===== config.mk =====
export PLATFORM = asap7
export DESIGN_NAME = timer_mode_ctrl
export DESIGN_NICKNAME = d
export VERILOG_FILES = /design/src/rtl/timer_mode_ctrl.sv
export SDC_FILE = /design/constraint.sdc
export NUM_CORES = 1
export LEC_CHECK = 0
export ABC_AREA = 1
export ABC_CLOCK_PERIOD_IN_PS = 975
export BUFFER_PORTS_ARGS = -buffer_cell BUFx2_ASAP7_75t_R
export CORE_ASPECT_RATIO = 1.5
export CORE_MARGIN = 1
export CORE_UTILIZATION = 26
export CORNER = WC
export CTS_BUF_LIST = BUFx16f_ASAP7_75t_R
export DETAILED_ROUTE_END_ITERATION = 6
export HOLD_SLACK_MARGIN = 2.0
export PLACE_DENSITY = 0.44
export SLEW_MARGIN = 20
export SYNTH_ARGS = -nofsm -noshare
export SYNTH_HDL_FRONTEND = slang
export SYNTH_SLANG_ARGS = --single-unit

===== constraint.sdc =====
# times in ps, capacitances in fF
create_clock -name clk -period 975 [get_ports clk]
set_clock_uncertainty 15 [all_clocks]
set_input_delay 146.25 -clock clk [delete_from_list [all_inputs] [get_ports clk]]
set_output_delay 146.25 -clock clk [all_outputs]
set_load 1 [all_outputs]

===== src/rtl/timer_mode_ctrl.sv =====
// Mode controller for a two-digit BCD countdown timer. It owns the set-entry
// digits and the running count, and selects which pair is shown on the display.
module timer_mode_ctrl #(
  parameter int DEFAULT_TENS = 6,
  parameter int DEFAULT_ONES = 0,
  parameter int ALARM_TICKS  = 5
) (
  input  logic       clk,
  input  logic       rst,
  input  logic       tick,
  input  logic       btn_mode,
  input  logic       btn_sel,
  input  logic       btn_inc,
  input  logic       btn_start,
  output logic       mux,
  output logic [3:0] ber1,
  output logic [3:0] ber2,
  output logic [3:0] num1,
  output logic [3:0] num2,
  output logic       digit_sel,
  output logic       running,
  output logic       done,
  output logic [2:0] state_dbg
);

  typedef enum logic [2:0] {
    IDLE  = 3'd0,
    SET   = 3'd1,
    RUN   = 3'd2,
    PAUSE = 3'd3,
    DONE  = 3'd4
  } state_t;

  localparam logic [3:0] DEF_TENS  = 4'(DEFAULT_TENS);
  localparam logic [3:0] DEF_ONES  = 4'(DEFAULT_ONES);
  localparam logic [3:0] ALARM_LIM = 4'(ALARM_TICKS);

  state_t     state, state_n;
  logic [3:0] num1_n, num2_n;
  logic [3:0] ber1_n, ber2_n;
  logic       sel_n;
  logic [3:0] alarm, alarm_n;

  logic [3:0] dec_tens, dec_ones;
  logic       cnt_zero, dec_zero, any_btn;

  function automatic logic [3:0] inc10(input logic [3:0] d);
    return (d >= 4'd9) ? 4'd0 : d + 4'd1;
  endfunction

  assign cnt_zero  = (num1 == 4'd0) && (num2 == 4'd0);
  assign any_btn   = btn_mode | btn_start | btn_sel | btn_inc;
  assign state_dbg = state;

  // BCD decrement with borrow; only applied when the count is non-zero.
  always_comb begin
    dec_tens = num1;
    dec_ones = num2;
    if (num2 != 4'd0) begin
      dec_ones = num2 - 4'd1;
    end else if (num1 != 4'd0) begin
      dec_ones = 4'd9;
      dec_tens = num1 - 4'd1;
    end
    dec_zero = (dec_tens == 4'd0) && (dec_ones == 4'd0);
  end

  always_comb begin
    state_n = state;
    num1_n  = num1;
    num2_n  = num2;
    ber1_n  = ber1;
    ber2_n  = ber2;
    sel_n   = digit_sel;
    alarm_n = alarm;
    unique case (state)
      IDLE: begin
        if (btn_mode) begin
          state_n = SET;
          sel_n   = 1'b0;
        end else if (btn_start && !cnt_zero) begin
          state_n = RUN;
        end
      end
      SET: begin
        if (btn_mode) begin
          state_n = IDLE;
          num1_n  = ber1;
          num2_n  = ber2;
        end else if (btn_sel) begin
          sel_n = ~digit_sel;
        end else if (btn_inc) begin
          if (digit_sel) ber2_n = inc10(ber2);
          else           ber1_n = inc10(ber1);
        end
      end
      RUN: begin
        // A start press together with a tick still takes the decrement;
        // reaching zero wins over pausing.
        if (tick && !cnt_zero) begin
          num1_n = dec_tens;
          num2_n = dec_ones;
          if (dec_zero) begin
            state_n = DONE;
            alarm_n = 4'd0;
          end else if (btn_start) begin
            state_n = PAUSE;
          end
        end else if (btn_start) begin
          state_n = PAUSE;
        end
      end
      PAUSE: begin
        if (btn_mode) begin
          state_n = IDLE;
          num1_n  = ber1;
          num2_n  = ber2;
        end else if (btn_start) begin
          state_n = RUN;
        end
      end
      DONE: begin
        if (any_btn) begin
          state_n = IDLE;
          num1_n  = ber1;
          num2_n  = ber2;
          alarm_n = 4'd0;
        end else if (tick) begin
          if (alarm + 4'd1 >= ALARM_LIM) begin
            state_n = IDLE;
            num1_n  = ber1;
            num2_n  = ber2;
            alarm_n = 4'd0;
          end else begin
            alarm_n = alarm + 4'd1;
          end
        end
      end
      default: begin
        state_n = IDLE;
        alarm_n = 4'd0;
      end
    endcase
  end

  // Status outputs are decoded from the next state so they move with it.
  always_ff @(posedge clk) begin
    if (rst) begin
      state     <= IDLE;
      num1      <= DEF_TENS;
      num2      <= DEF_ONES;
      ber1      <= DEF_TENS;
      ber2      <= DEF_ONES;
      digit_sel <= 1'b0;
      alarm     <= 4'd0;
      mux       <= 1'b0;
      running   <= 1'b0;
      done      <= 1'b0;
    end else begin
      state     <= state_n;
      num1      <= num1_n;
      num2      <= num2_n;
      ber1      <= ber1_n;
      ber2      <= ber2_n;
      digit_sel <= sel_n;
      alarm     <= alarm_n;
      mux       <= (state_n == SET);
      running   <= (state_n == RUN);
      done      <= (state_n == DONE);
    end
  end

endmodule


; ---- After elaboration in Yosys (flattened, before gate mapping)
; Index checks and enable logic that the tools add are counted.
[word_totals]
register_bits = 27
in_bits = 7
out_inout_bits = 23
wordCells = 101
[op_classes]
addsub = 5
order_cmp = 3
n_eq_ne = 15
muxes = 40
bitwise = 7
reduce_logical = 21
[op_table]
columns = operator, count
row1 = two-way mux 4 bit, 21
row2 = case mux 4 bit (3 select lines), 3
row3 = two-way mux 3 bit, 11
row4 = zero test 4 bit, 4
row5 = case mux 3 bit (5 select lines), 1
row6 = AND reduction 5 bit, 3
row7 = "adder 4 x 1 -> 4 bit, second input constant", 3
row8 = "!= test 2 bit, second input constant", 5
row9 = "== test 3 x 2 -> 1 bit, second input constant", 3
row10 = "greater-or-equal comparator 4 bit, second input constant", 2
row11 = AND reduction 4 bit, 2
row12 = nonzero test 4 bit, 2
row13 = "subtractor 4 x 1 -> 4 bit, second input constant", 2
row14 = "== test 3 x 1 -> 1 bit, second input constant", 2
row15 = "== test 3 bit, second input constant", 2
row16 = "!= test 3 bit, second input constant", 2
row17 = "greater-or-equal comparator 4 x 3 -> 1 bit, second input constant", 1
row18 = logical AND 1 bit, 4
row19 = inverter 1 bit, 4
row20 = zero test 3 bit, 1
row21 = two-way mux 1 bit, 3
row22 = bitwise OR 1 bit, 3
row23 = nonzero test 3 bit, 1
row24 = OR reduction 3 bit, 1
row25 = 5 further kinds, 5

; ---- Depth between registers and ports, before layout
; Gate-level depths: netlist (run 1).
[depth]
ltp_word = 9
depth_mapped = 9
mapped_depth_nobuf = 9

; ---- Least setup slack after synthesis (run 1)
; Ideal clock, no wire load.
[synth_path]
path_type = register to register
from = register num1[1]
to = register state[0] (netlist: state_dbg[0])
setup_ps = 28.3
t_arrival_ps = 381.0
required_time_ps = 931.7
path_slack_ps = 550.8
path_stages_with_launch = 9
n_path_buf = 0
synth_period_minus_slack_ps = 424.2
path_cell_list = DFFHQNx1 NAND2x2 NOR2x1 OAI21x1 NOR2x1 NAND2x1 OAI21x1 OAI21x1 AND2x2
[synth_between]
elab_chain_cells = 8
elab_cells_between_ends = 19
cone_classes = add/sub: 1 / mux: 9 / reduce/logical: 9
[synth_lines]
columns = item, line_no
row1 = from (decl), 18  ; output logic [3:0] num1,
row2 = from (signal assigned), 161  ; num1 <= num1_n;
row3 = subtractor 4 x 1 -> 4 bit / nonzero test 4 bit (equally long branches), "63, 61"
row4 = two-way mux 4 bit, 61  ; end else if (num1 != 4'd0) begin
row5 = two-way mux 4 bit, 59  ; if (num2 != 4'd0) begin
row6 = zero test 4 bit, 65  ; dec_zero = (dec_tens == 4'd0) && (dec_ones == 4'd0);
row7 = logical AND 1 bit, 65
row8 = two-way mux 3 bit, 103  ; if (dec_zero) begin
row9 = two-way mux 3 bit, 100  ; if (tick && !cnt_zero) begin
row10 = case mux 3 bit (5 select lines) *, 76  ; unique case (state)
row11 = to (signal assigned), 160  ; state <= state_n;
row12 = to (decl), 38  ; state_t state, state_n;
; Every way passes the cells marked *; elsewhere a longest branch is shown, timed or not.
; A chain may end at the register's enable or synchronous reset.

; ---- Final worst setup path (run 1)
[layout_path]
from = register state[1] (netlist: state_dbg[1])
to = register num1[2]
[layout_between]
elab_chain_cells = 4
elab_cells_between_ends = 12
cone_classes = eq/ne: 8 / mux: 1 / reduce/logical: 3
[layout_lines]
columns = item, line_no
row1 = == test 3 x 2 -> 1 bit / == test 3 x 1 -> 1 bit (equally long branches), 76
row2 = OR reduction 2 bit (no source line), -
row3 = != test 2 x 1 -> 1 bit (no source line) / nonzero test 3 bit (equally long branches), -
row4 = AND reduction 5 bit (no source line), -
; Parallel ways exist; a longest one is shown, timed or not.

==> reports/results.txt, run 1 <==
Sequential Power Share: 36.1%
Share of cells above drive strength 1: 26.9%
Maxcap violations: 0
Slowest cell on the critical path: AND3x1
Synth Cell Area: 26.4 um2
Leak: 390 nW
Fin crit period: 509 ps
Setup bufs post-CTS: 0
Port bufs: 29
Final Hold Viols: 0
Die Area: 147 um2
CP Launch Type: flop
Ant. Diodes: 0
Synth Instances: 234
Final Max Tran Viols: 0
Setup TNS: 0 ps
Ys flop type: DFFHQNx1
Core area: 99.1 um2
Final period utilization: 52.2%
Critical path class: reg -> reg
Number of DRC markers in iteration 0: 49
Worst setup margin: 466 ps
GRT Total Usage: 5.05%
Floorplan row count: 45
Yosys reg bits: 25
Largest net degree at the start of global routing: 18
Crit end category: flop
Clock sinks: 25
CTS clk-pin slew, worst paths: 17 ps
Synthesized area per cell: 0.113 um2
Register area share after synthesis: 27.6%
Library cells used by synthesis: 30
Root Driver: BUFx16f
Slew @ Worst Pin: 234 ps
Fmax: 1970 MHz
PD cells: 2490 nW/um2
WL final: 576 um
Worst VDD drop: 0.739 mV
Routed wl M4: 25 um
DR WL/cell: 1.65 um
Final Power: 0.0786 mW
H-tree depth: 1
Unrepaired setup endpoints after global routing: false
Int Pwr: 0.0528 mW
Vias in the first global route: 1941
GP Congestion: 0.518
Crit path max fanout: 17
Worst slew margin: 26.7%
Combinational share of power: 31.2%
Asr flop ratio synth: 0%
Final antenna-violating net count: 0
Post-DP Area: 30.5 um2
Type of the tightest min-delay check: reg -> reg
Final net count: 268
Number of CTS-inserted buffers: 3
WL M2: 200 um
Hold Buf Count CTS: 0
Drc violations: 0
Syn_nets: 241
DP HPWL: 484 um
NetSw: 0.0253 mW
Number of gates resized after cts: 0
Status: complete, no violations
Via Count: 1942
Die extent in x: 10.2 um
Most used cell along the critical path: INVx4
Post-DR vias/cell: 5.55
CP peak stage delay: 135 ps
Initial Util: 26.7%
Finished layout cell area: 31.5 um2
Grt ovf: 0
Cells along the critical path: INVx4, AND3x1, INVx4, AO21x1, NAND3x1, AOI21x1, NAND2x1
Switching portion of total power: 32.2%
Post-place setup slack: 467 ps
Worst-case clock buffer depth: 2
WP data required: 992 ps
Worst EP arrival: 525 ps
Clock share of power: 32.7%
Final setup viols: 0
M3 wire len: 335 um
Worst-Skew Late Latency: 52 ps
Die H: 14.3 um
Pre-antenna DRT Iters: 4
IO Pins: 30
Final design utilization: 31.8%
Synth Warn #: 1
CTS tree: done
Layout area overhead: 19.3%
First-pass GRT wire length: 925 um
power groups by stage:
stage | clock network [mW] | registers [mW] | logic (mW)
6_report | 0.0257 | 0.0283 | 0.0245
5_1_grt | 0.0266 | 0.0285 | 0.0260
4_1_cts | 0.0260 | 0.0284 | 0.0248
3_5_place_dp | 0 | 0.0290 | 0.0247
3_3_place_gp | 0 | 0.0290 | 0.0248
2_1_floorplan | 0 | 0.0287 | 0.0209
routing by layer:
layer	global-route usage [%]	vias to the layer above	part of all wire (%)
M7	0	-	0
M6	0	0	0
M5	1.34	0	2.6
M4	1.17	18	4.3
M3	12.1	59	58
M2	9.30	1052	35
M1	-	813	-
sequential cells by signal, indices dropped and copies added, names as in the netlist:
name / cells
done: 1
alarm: 3
num1: 4
num2: 4
running: 1
digit_sel: 1
mux: 1
ber2: 4
state_dbg: 2
ber1: 4
cell usage in the layout (no fill, tap or decap), drive strengths merged:
cell,netlist,final
OA211,1,1
DFFHQN,25,25
OA21,7,7
AND3,14,14
AO21,28,28
OR2,1,1
OA22,2,2
XOR2,3,3
OR3,5,5
AND4,2,2
NAND3,4,4
AO22,1,1
BUF,7,32
AOI21,16,16
NOR3,1,1
INV,38,39
AND2,12,12
NOR2,24,24
OAI21,16,16
AOI211,1,1
NAND2,26,26
worst max-delay path: cells and delay by family, from the launching register on:
| family | cells | cell delay (ps) |
|---|---|---|
| compound gates | 2 | 92 |
| flops | 1 | 105 |
| simple gates | 3 | 208 |
| buf+inv | 2 | 66 |
per-stage QoR:
stage	hold WS (ps)	cells
after CTS	89.1	350
after detailed placement	89.1	346
after floorplan	77.4	234
after global placement	88.0	346
after global routing	94.4	350
final	84.7	350
synth_stat cells (all sizes together) (2+ instances only):
cell type   n  area (um2)
INV        38        1.81
AO21       28        2.45
NAND2      26        2.39
DFFHQN     25        7.29
NOR2       24        2.27
AOI21      16        1.87
OAI21      16        1.87
AND3       14        1.22
AND2       12        1.11
BUF         7       0.671
OA21        7       0.714
OR3         5       0.437
NAND3       4       0.642
XOR2        3       0.481
AND4        2       0.219
OA22        2       0.292
final cells by class:
class / instances / area [um2]
Clock buffer: 3 / 0.962
Clock inverter: 1 / 0.0583
Fill cell: 529 / 67.6
Inverter: 38 / 1.81
Multi-Input combinational cell: 164 / 16.6
Sequential cell: 25 / 7.29
Tap cell: 90 / 2.62
Timing Repair Buffer: 29 / 2.11
logic make-up after synthesis:
family / count (synthesis) / share of synthesized area [%]
simple gates: 89 / 32.4
compound gates: 72 / 28.8
buf+inv: 45 / 9.39
flops: 25 / 27.6
xor+xnor: 3 / 1.82
path summary, 6_finish.rpt:
path,start,end,slack (ps),depth (start not counted)
worst max-delay path,state_dbg[1],num1[2],466,7
worst min-delay path,ber2[1],ber2[1],85,1
worst max register to register,state_dbg[1],num1[2],466,7
worst min register to register,ber2[1],ber2[1],85,1
Power figures use the tool's default switching activity.
==> run 2: changes to the inputs <==
ABC_CLOCK_PERIOD_IN_PS = 420   (was 975)
PLACE_DENSITY = 0.45   (was 0.44)
clock period = 420 ps   (was 975 ps; I/O delays follow)
==> run 2 against run 1 <==
Combinational power increased to 2.7 times the previous value. Non-clock buffer count increased by 30. Critical endpoint is now running. Global-route usage increased by 0.18 points. First-iteration DRC count decreased by 59%. Fmax increased by 23%. Critical path type unchanged. Sequential cell count unchanged. Critical path depth increased by 2.
==> reports/results.txt, run 2 (synthesis results as in run 1) <==
Status: complete, no violations
Worst VDD drop: 1.81 mV (+140%)
NetSw: 0.0607 mW (+140%)
Die H: 14.3 um (unchanged)
Area occupied by multi-input gates: 16.7 um2 (+0.53%)
CP Depth: 9 (+2)
CP Launch Type: flop
Grt ovf: 0 (unchanged)
CTS clk-pin slew, worst paths: 17 ps (about the same)
Slowest cell on the critical path: DFFHQNx1
H-tree depth: 1 (unchanged)
Type of the tightest min-delay check: in -> reg
First-pass GRT wire length: 939 um (+1.5%)
Final cell count without fillers: 380 (+8.6%)
Fmax: 2420 MHz (+23%)
Final setup viols: 0 (unchanged)
Post-DR vias/cell: 5.49 (-1.1%)
Root Driver: BUFx16f
CP peak stage delay: 95 ps (-40 ps)
Slew @ Worst Pin: 108 ps (-126 ps)
DP HPWL: 499 um (+3.1%)
Final Hold Viols: 0 (unchanged)
Hold path depth: 2 (+1)
Clock share of power: 31.3% (-1.4 points)
Crit path max fanout: 8 (-9)
WL M2: 214 um (+7.0%)
GRT Total Usage: 5.22% (+0.18 points)
Crit end category: flop
WL final: 601 um (+4.3%)
Dpl cells: 373 (+7.8%)
Die extent in x: 10.2 um (unchanged)
Core area: 99.1 um2 (unchanged)
Die Area: 147 um2 (unchanged)
Initial Util: 26.7% (unchanged)
Number of CTS-inserted buffers: 3 (unchanged)
Post-place setup slack: 1.29 ps (-465 ps)
Maxcap violations: 0 (unchanged)
Via Count: 2085 (+7.4%)
Unrepaired setup endpoints after global routing: true
M3 wire len: 331 um (-1.2%)
Leak: 440 nW (+13%)
GP Congestion: 0.547 (+5.6%)
Largest net degree at the start of global routing: 17 (-1)
Worst-Skew Late Latency: 52 ps (about the same)
Worst EP arrival: 430 ps (-96 ps)
Critical path class: reg -> reg
Clock sinks: 25 (unchanged)
Ant. Diodes: 0 (unchanged)
Final antenna-violating net count: 0 (unchanged)
Fin crit period: 414 ps (-95.1 ps)
Worst setup margin: 6.19 ps (-460 ps)
PD cells: 5610 nW/um2 (+120%)
CP bufs+invs: 1 (-1)
Fillers: 545 (+3.0%)
CTS tree: done
Int Pwr: 0.129 mW (+140%)
Sequential Power Share: 33.8% (-2.3 points)
WP data required: 436 ps (-556 ps)
Share of cells above drive strength 1: 35.2% (+8.2 points)
Setup TNS: 0 ps (unchanged)
Final Power: 0.190 mW (+140%)
Pre-antenna DRT Iters: 2 (-2)
Worst slew margin: 66.1% (+39 points)
Commonest non-fill, non-tap cell in the layout: BUFx2
Crit path max-delay family: simple AND/OR/NAND/NOR gates
Final period utilization: 98.5% (+46 points)
Switching portion of total power: 31.9% (-0.30 points)
FF-to-FF path depth: 9 (+2)
DR WL/cell: 1.58 um (-3.9%)
Drc violations: 0 (unchanged)
Cells along the critical path: NAND2x1, NOR2x2, NOR2x1, INVx1, OAI21x1, NOR2x1, AOI21x1, OAI21x1, NOR2x1
Port bufs: 29 (unchanged)
Vias in the first global route: 1975 (+1.8%)
Combinational share of power: 34.9% (+3.7 points)
Routed wl M4: 38 um (+52%)
Layout area overhead: 28.4%
Number of DRC markers in iteration 0: 20 (-59%)
Most used cell along the critical path: NOR2x1
Register Area: 7.29 um2 (unchanged)
Worst-case clock buffer depth: 2 (unchanged)
IO Pins: 30 (unchanged)
Most frequent cells in the layout: BUFx2, INVx1, AO21x1
Final net count: 298 (+11%)
Floorplan row count: 45 (unchanged)
Final Max Tran Viols: 0 (unchanged)
## run 2: cell types whose count changed in the layout (fill, tap and decap cells not counted)
cell and delta:
AND3x1 -1, AO21x2 +1, INVx1 +1, AND3x2 +1
NOR2x2 +1, INVx2 -1, BUFx6f +2, BUFx2 +28
NOR2x1 -1, AO21x1 -1
## run 2: final cells by class
cell class	instances	area share, %
multi-input cells	164	49.3
flip-flops and latches	25	21.5
repair buffers	59	13.1
well taps	90	7.74
inverters	38	5.33
clock buffers	3	2.84
clock inverters	1	0.129
## run 2: final timing paths
check / startpoint / to / slack (ps)
worst min register to register: ber2[1] / ber2[1] / 84
worst max register to register: num2[2] / running / 6
worst min-delay path: rst / num2[1] / 32
worst max-delay path: num2[2] / running / 6
## run 2: repair_timing
action                                  in CTS  in global routing
gates resized for setup                      0                  2
hold buffers                                 0                  0
setup buffers                                0                  3
endpoints found under the setup margin       0                 13
## run 2: power by group through the flow
stage	Sequential, mW	Combinational [mW]	Clock [mW]
floorplan	0.0666	0.0484	0
global placement	0.0659	0.0651	0
detailed placement	0.0659	0.0649	0
CTS	0.0644	0.0651	0.0606
global route	0.0645	0.0703	0.0624
finish	0.0642	0.0664	0.0595
## run 2: metrics by stage
step	hold slack, ps	util, %	area, um2
4_1_cts	31.6	34.0	33.7
5_1_grt	34.1	34.2	33.9
3_3_place_gp	85.4	33.0	32.6
2_1_floorplan	71.1	-	26.5
6_report	31.8	34.2	33.9
3_5_place_dp	84.8	33.0	32.6
## run 2: routing by layer
metal  part of all wire, %  GRT usage, %
M7                       0             0
M6                       0             0
M5                     2.7          1.78
M4                     6.3          1.46
M3                      55          11.5
M2                      36          10.3
==> run 3: changes to the inputs <==
CORE_MARGIN = 2.5   (was 1)
==> run 3 against run 2 <==
Sequential share of layout area down 0.12 points. Global-route usage is 1.8 points lower. Die area up 56%. Routed wire length increased by 3.3%. Design area up 0.56%. Critical path type unchanged. Setup slack improved by 0.23 ps.
==> reports/results.txt, run 3 (synthesis results as in run 1) <==
Final cell count without fillers: 377 (-0.79%)
CP peak stage delay: 107 ps (+12 ps)
FF-to-FF path depth: 10 (+1)
Dpl cells: 371 (-0.54%)
Pre-antenna DRT Iters: 4 (+2)
Commonest non-fill, non-tap cell in the layout: BUFx2
CTS clk-pin slew, worst paths: 19 ps (+2 ps)
Final period utilization: 98.5% (about the same)
Hold path depth: 2 (unchanged)
Hold Buf Count CTS: 0 (unchanged)
Largest net degree at the start of global routing: 17 (unchanged)
Worst slew margin: 71.8% (+5.6 points)
Reg-to-reg endpoint: alarm[2]
Crit path max fanout: 7 (-1)
WL M2: 222 um (+3.7%)
Ant. Diodes: 0 (unchanged)
Worst EP arrival: 427 ps (-3 ps)
H-tree depth: 1 (unchanged)
Root Driver: BUFx16f
Worst-case clock buffer depth: 2 (unchanged)
Vias in the first global route: 1985 (+0.51%)
Routed wl M4: 51 um (+34%)
FF-to-FF Start: num2[0]
Worst setup margin: 6.43 ps (+0.235 ps)
Crit end category: flop
Fin Hold WS: 27.4 ps (-4.39 ps)
Final Hold Viols: 0 (unchanged)
Worst-Skew Late Latency: 53 ps (about the same)
Status: complete, no violations
GRT Total Usage: 3.38% (-1.8 points)
Type of the tightest min-delay check: in -> reg
Min-delay src: rst
Slowest cell on the critical path: DFFHQNx1
Most frequent cells in the layout: BUFx2, INVx1, AO21x1
Final setup viols: 0 (unchanged)
Finished layout cell area: 34.1 um2 (+0.56%)
Die extent in x: 13.2 um (+29%)
Critical path class: reg -> reg
Cells along the critical path: NAND2x2, NOR2x2, BUFx3, NAND2x1, NAND2x1, NAND2x1, OAI21x1, BUFx6f, NAND3x1, AOI21x1
Final antenna-violating net count: 0 (unchanged)
Final net count: 297 (-0.34%)
Final design utilization: 35.2% (+0.97 points)
Post-DP Area: 32.6 um2 (-0.27%)
Maxcap violations: 0 (unchanged)
PD cells: 6010 nW/um2 (+7.1%)
DR WL/cell: 1.65 um (+4.2%)
Post-DR vias/cell: 5.47 (-0.32%)
Final Max Tran Viols: 0 (unchanged)
Grt ovf: 0 (unchanged)
GP Congestion: 0.533 (-2.6%)
Layout area overhead: 29.1%
Share of cells above drive strength 1: 35.6% (+0.47 points)
WP data required: 434 ps (-2 ps)
Worst VDD drop: 2.25 mV (+24%)
Final Power: 0.205 mW (+7.7%)
Clock sinks: 25 (unchanged)
WHS Endpoint: num2[1]
Slew @ Worst Pin: 90.3 ps (-18.0 ps)
Floorplan row count: 44 (-2.2%)
Worst reg-to-reg setup slack: 6 ps (about the same)
WL final: 621 um (+3.3%)
CTS tree: done
CP Launch Type: flop
First-pass GRT wire length: 995 um (+6.0%)
IO Pins: 30 (unchanged)
Leak: 447 nW (+1.5%)
Post-place setup slack: -0.232 ps (-1.52 ps)
Fmax: 2420 MHz (about the same)
Die H: 17.3 um (+21%)
Drc violations: 0 (unchanged)
Initial Util: 27.3% (+0.61 points)
Unrepaired setup endpoints after global routing: true
Fin crit period: 414 ps (-0.235 ps)
Die Area: 229 um2 (+56%)
Number of CTS-inserted buffers: 3 (unchanged)
Core area: 96.9 um2 (-2.2%)
Via Count: 2062 (-1.1%)
DP HPWL: 528 um (+5.8%)
Port bufs: 29 (unchanged)
Setup TNS: 0 ps (unchanged)
Number of DRC markers in iteration 0: 21 (+5.0%)
M3 wire len: 328 um (-0.91%)
Most used cell along the critical path: NAND2x1
## run 3: cell count changes in the layout (fill, tap and decap cells not counted)
| cell | before | now |
|---|---|---|
| INVx1 | 34 | 33 |
| BUFx3 | 0 | 4 |
| BUFx2 | 57 | 53 |
| NAND2x1 | 24 | 23 |
| BUFx16f | 3 | 4 |
| BUFx6f | 2 | 1 |
| NAND2x2 | 2 | 3 |
## run 3: layer usage
layer  vias to the layer above  GRT usage, %  share of wire [%]
M7                           -             0                  0
M6                           0             0                  0
M5                           0          1.11                3.1
M4                          20          1.57                8.2
M3                          64          7.30                 53
M2                        1107          6.33                 36
M1                         871             -                  -
## run 3: power by group
group / total [mW] / switching [mW] / internal (mW)
registers: 0.0640 / 0.00294 / 0.0609
logic: 0.0668 / 0.0376 / 0.0289
clock network: 0.0740 / 0.0226 / 0.0514
## run 3: final cells by class
type,count,area (um2)
clock buffer,4,1.28
fill,526,62.8
inverter,38,1.81
multi-input combinational,164,16.8
sequential,25,7.29
tap,88,2.57
timing repair buffer,58,4.36
## run 3: what timing repair did
item                       in CTS  in global routing
resized for setup               0                  3
setup buffers                   0                  2
setup endpoints to repair       0                  9
## run 3: worst max path at each step
stage	endpoint	cells after the start	slack, ps	from
floorplan	state_dbg[0]	8	7	num1[1]
global placement	state_dbg[0]	9	0.8	num2[0]
detailed placement	running	9	-0.2	num2[0]
CTS	running	9	2	num2[0]
global route	running	9	-17	num2[0]
finish	alarm[2]	10	6	num2[0]
## run 3: critical path, delay by kind of cell (launching register included)
family,cells,cell delay [ps]
buffers and inverters,2,78
AND/OR/NAND/NOR,6,137
AO/OA/AOI/OAI,2,51
flip-flops,1,107
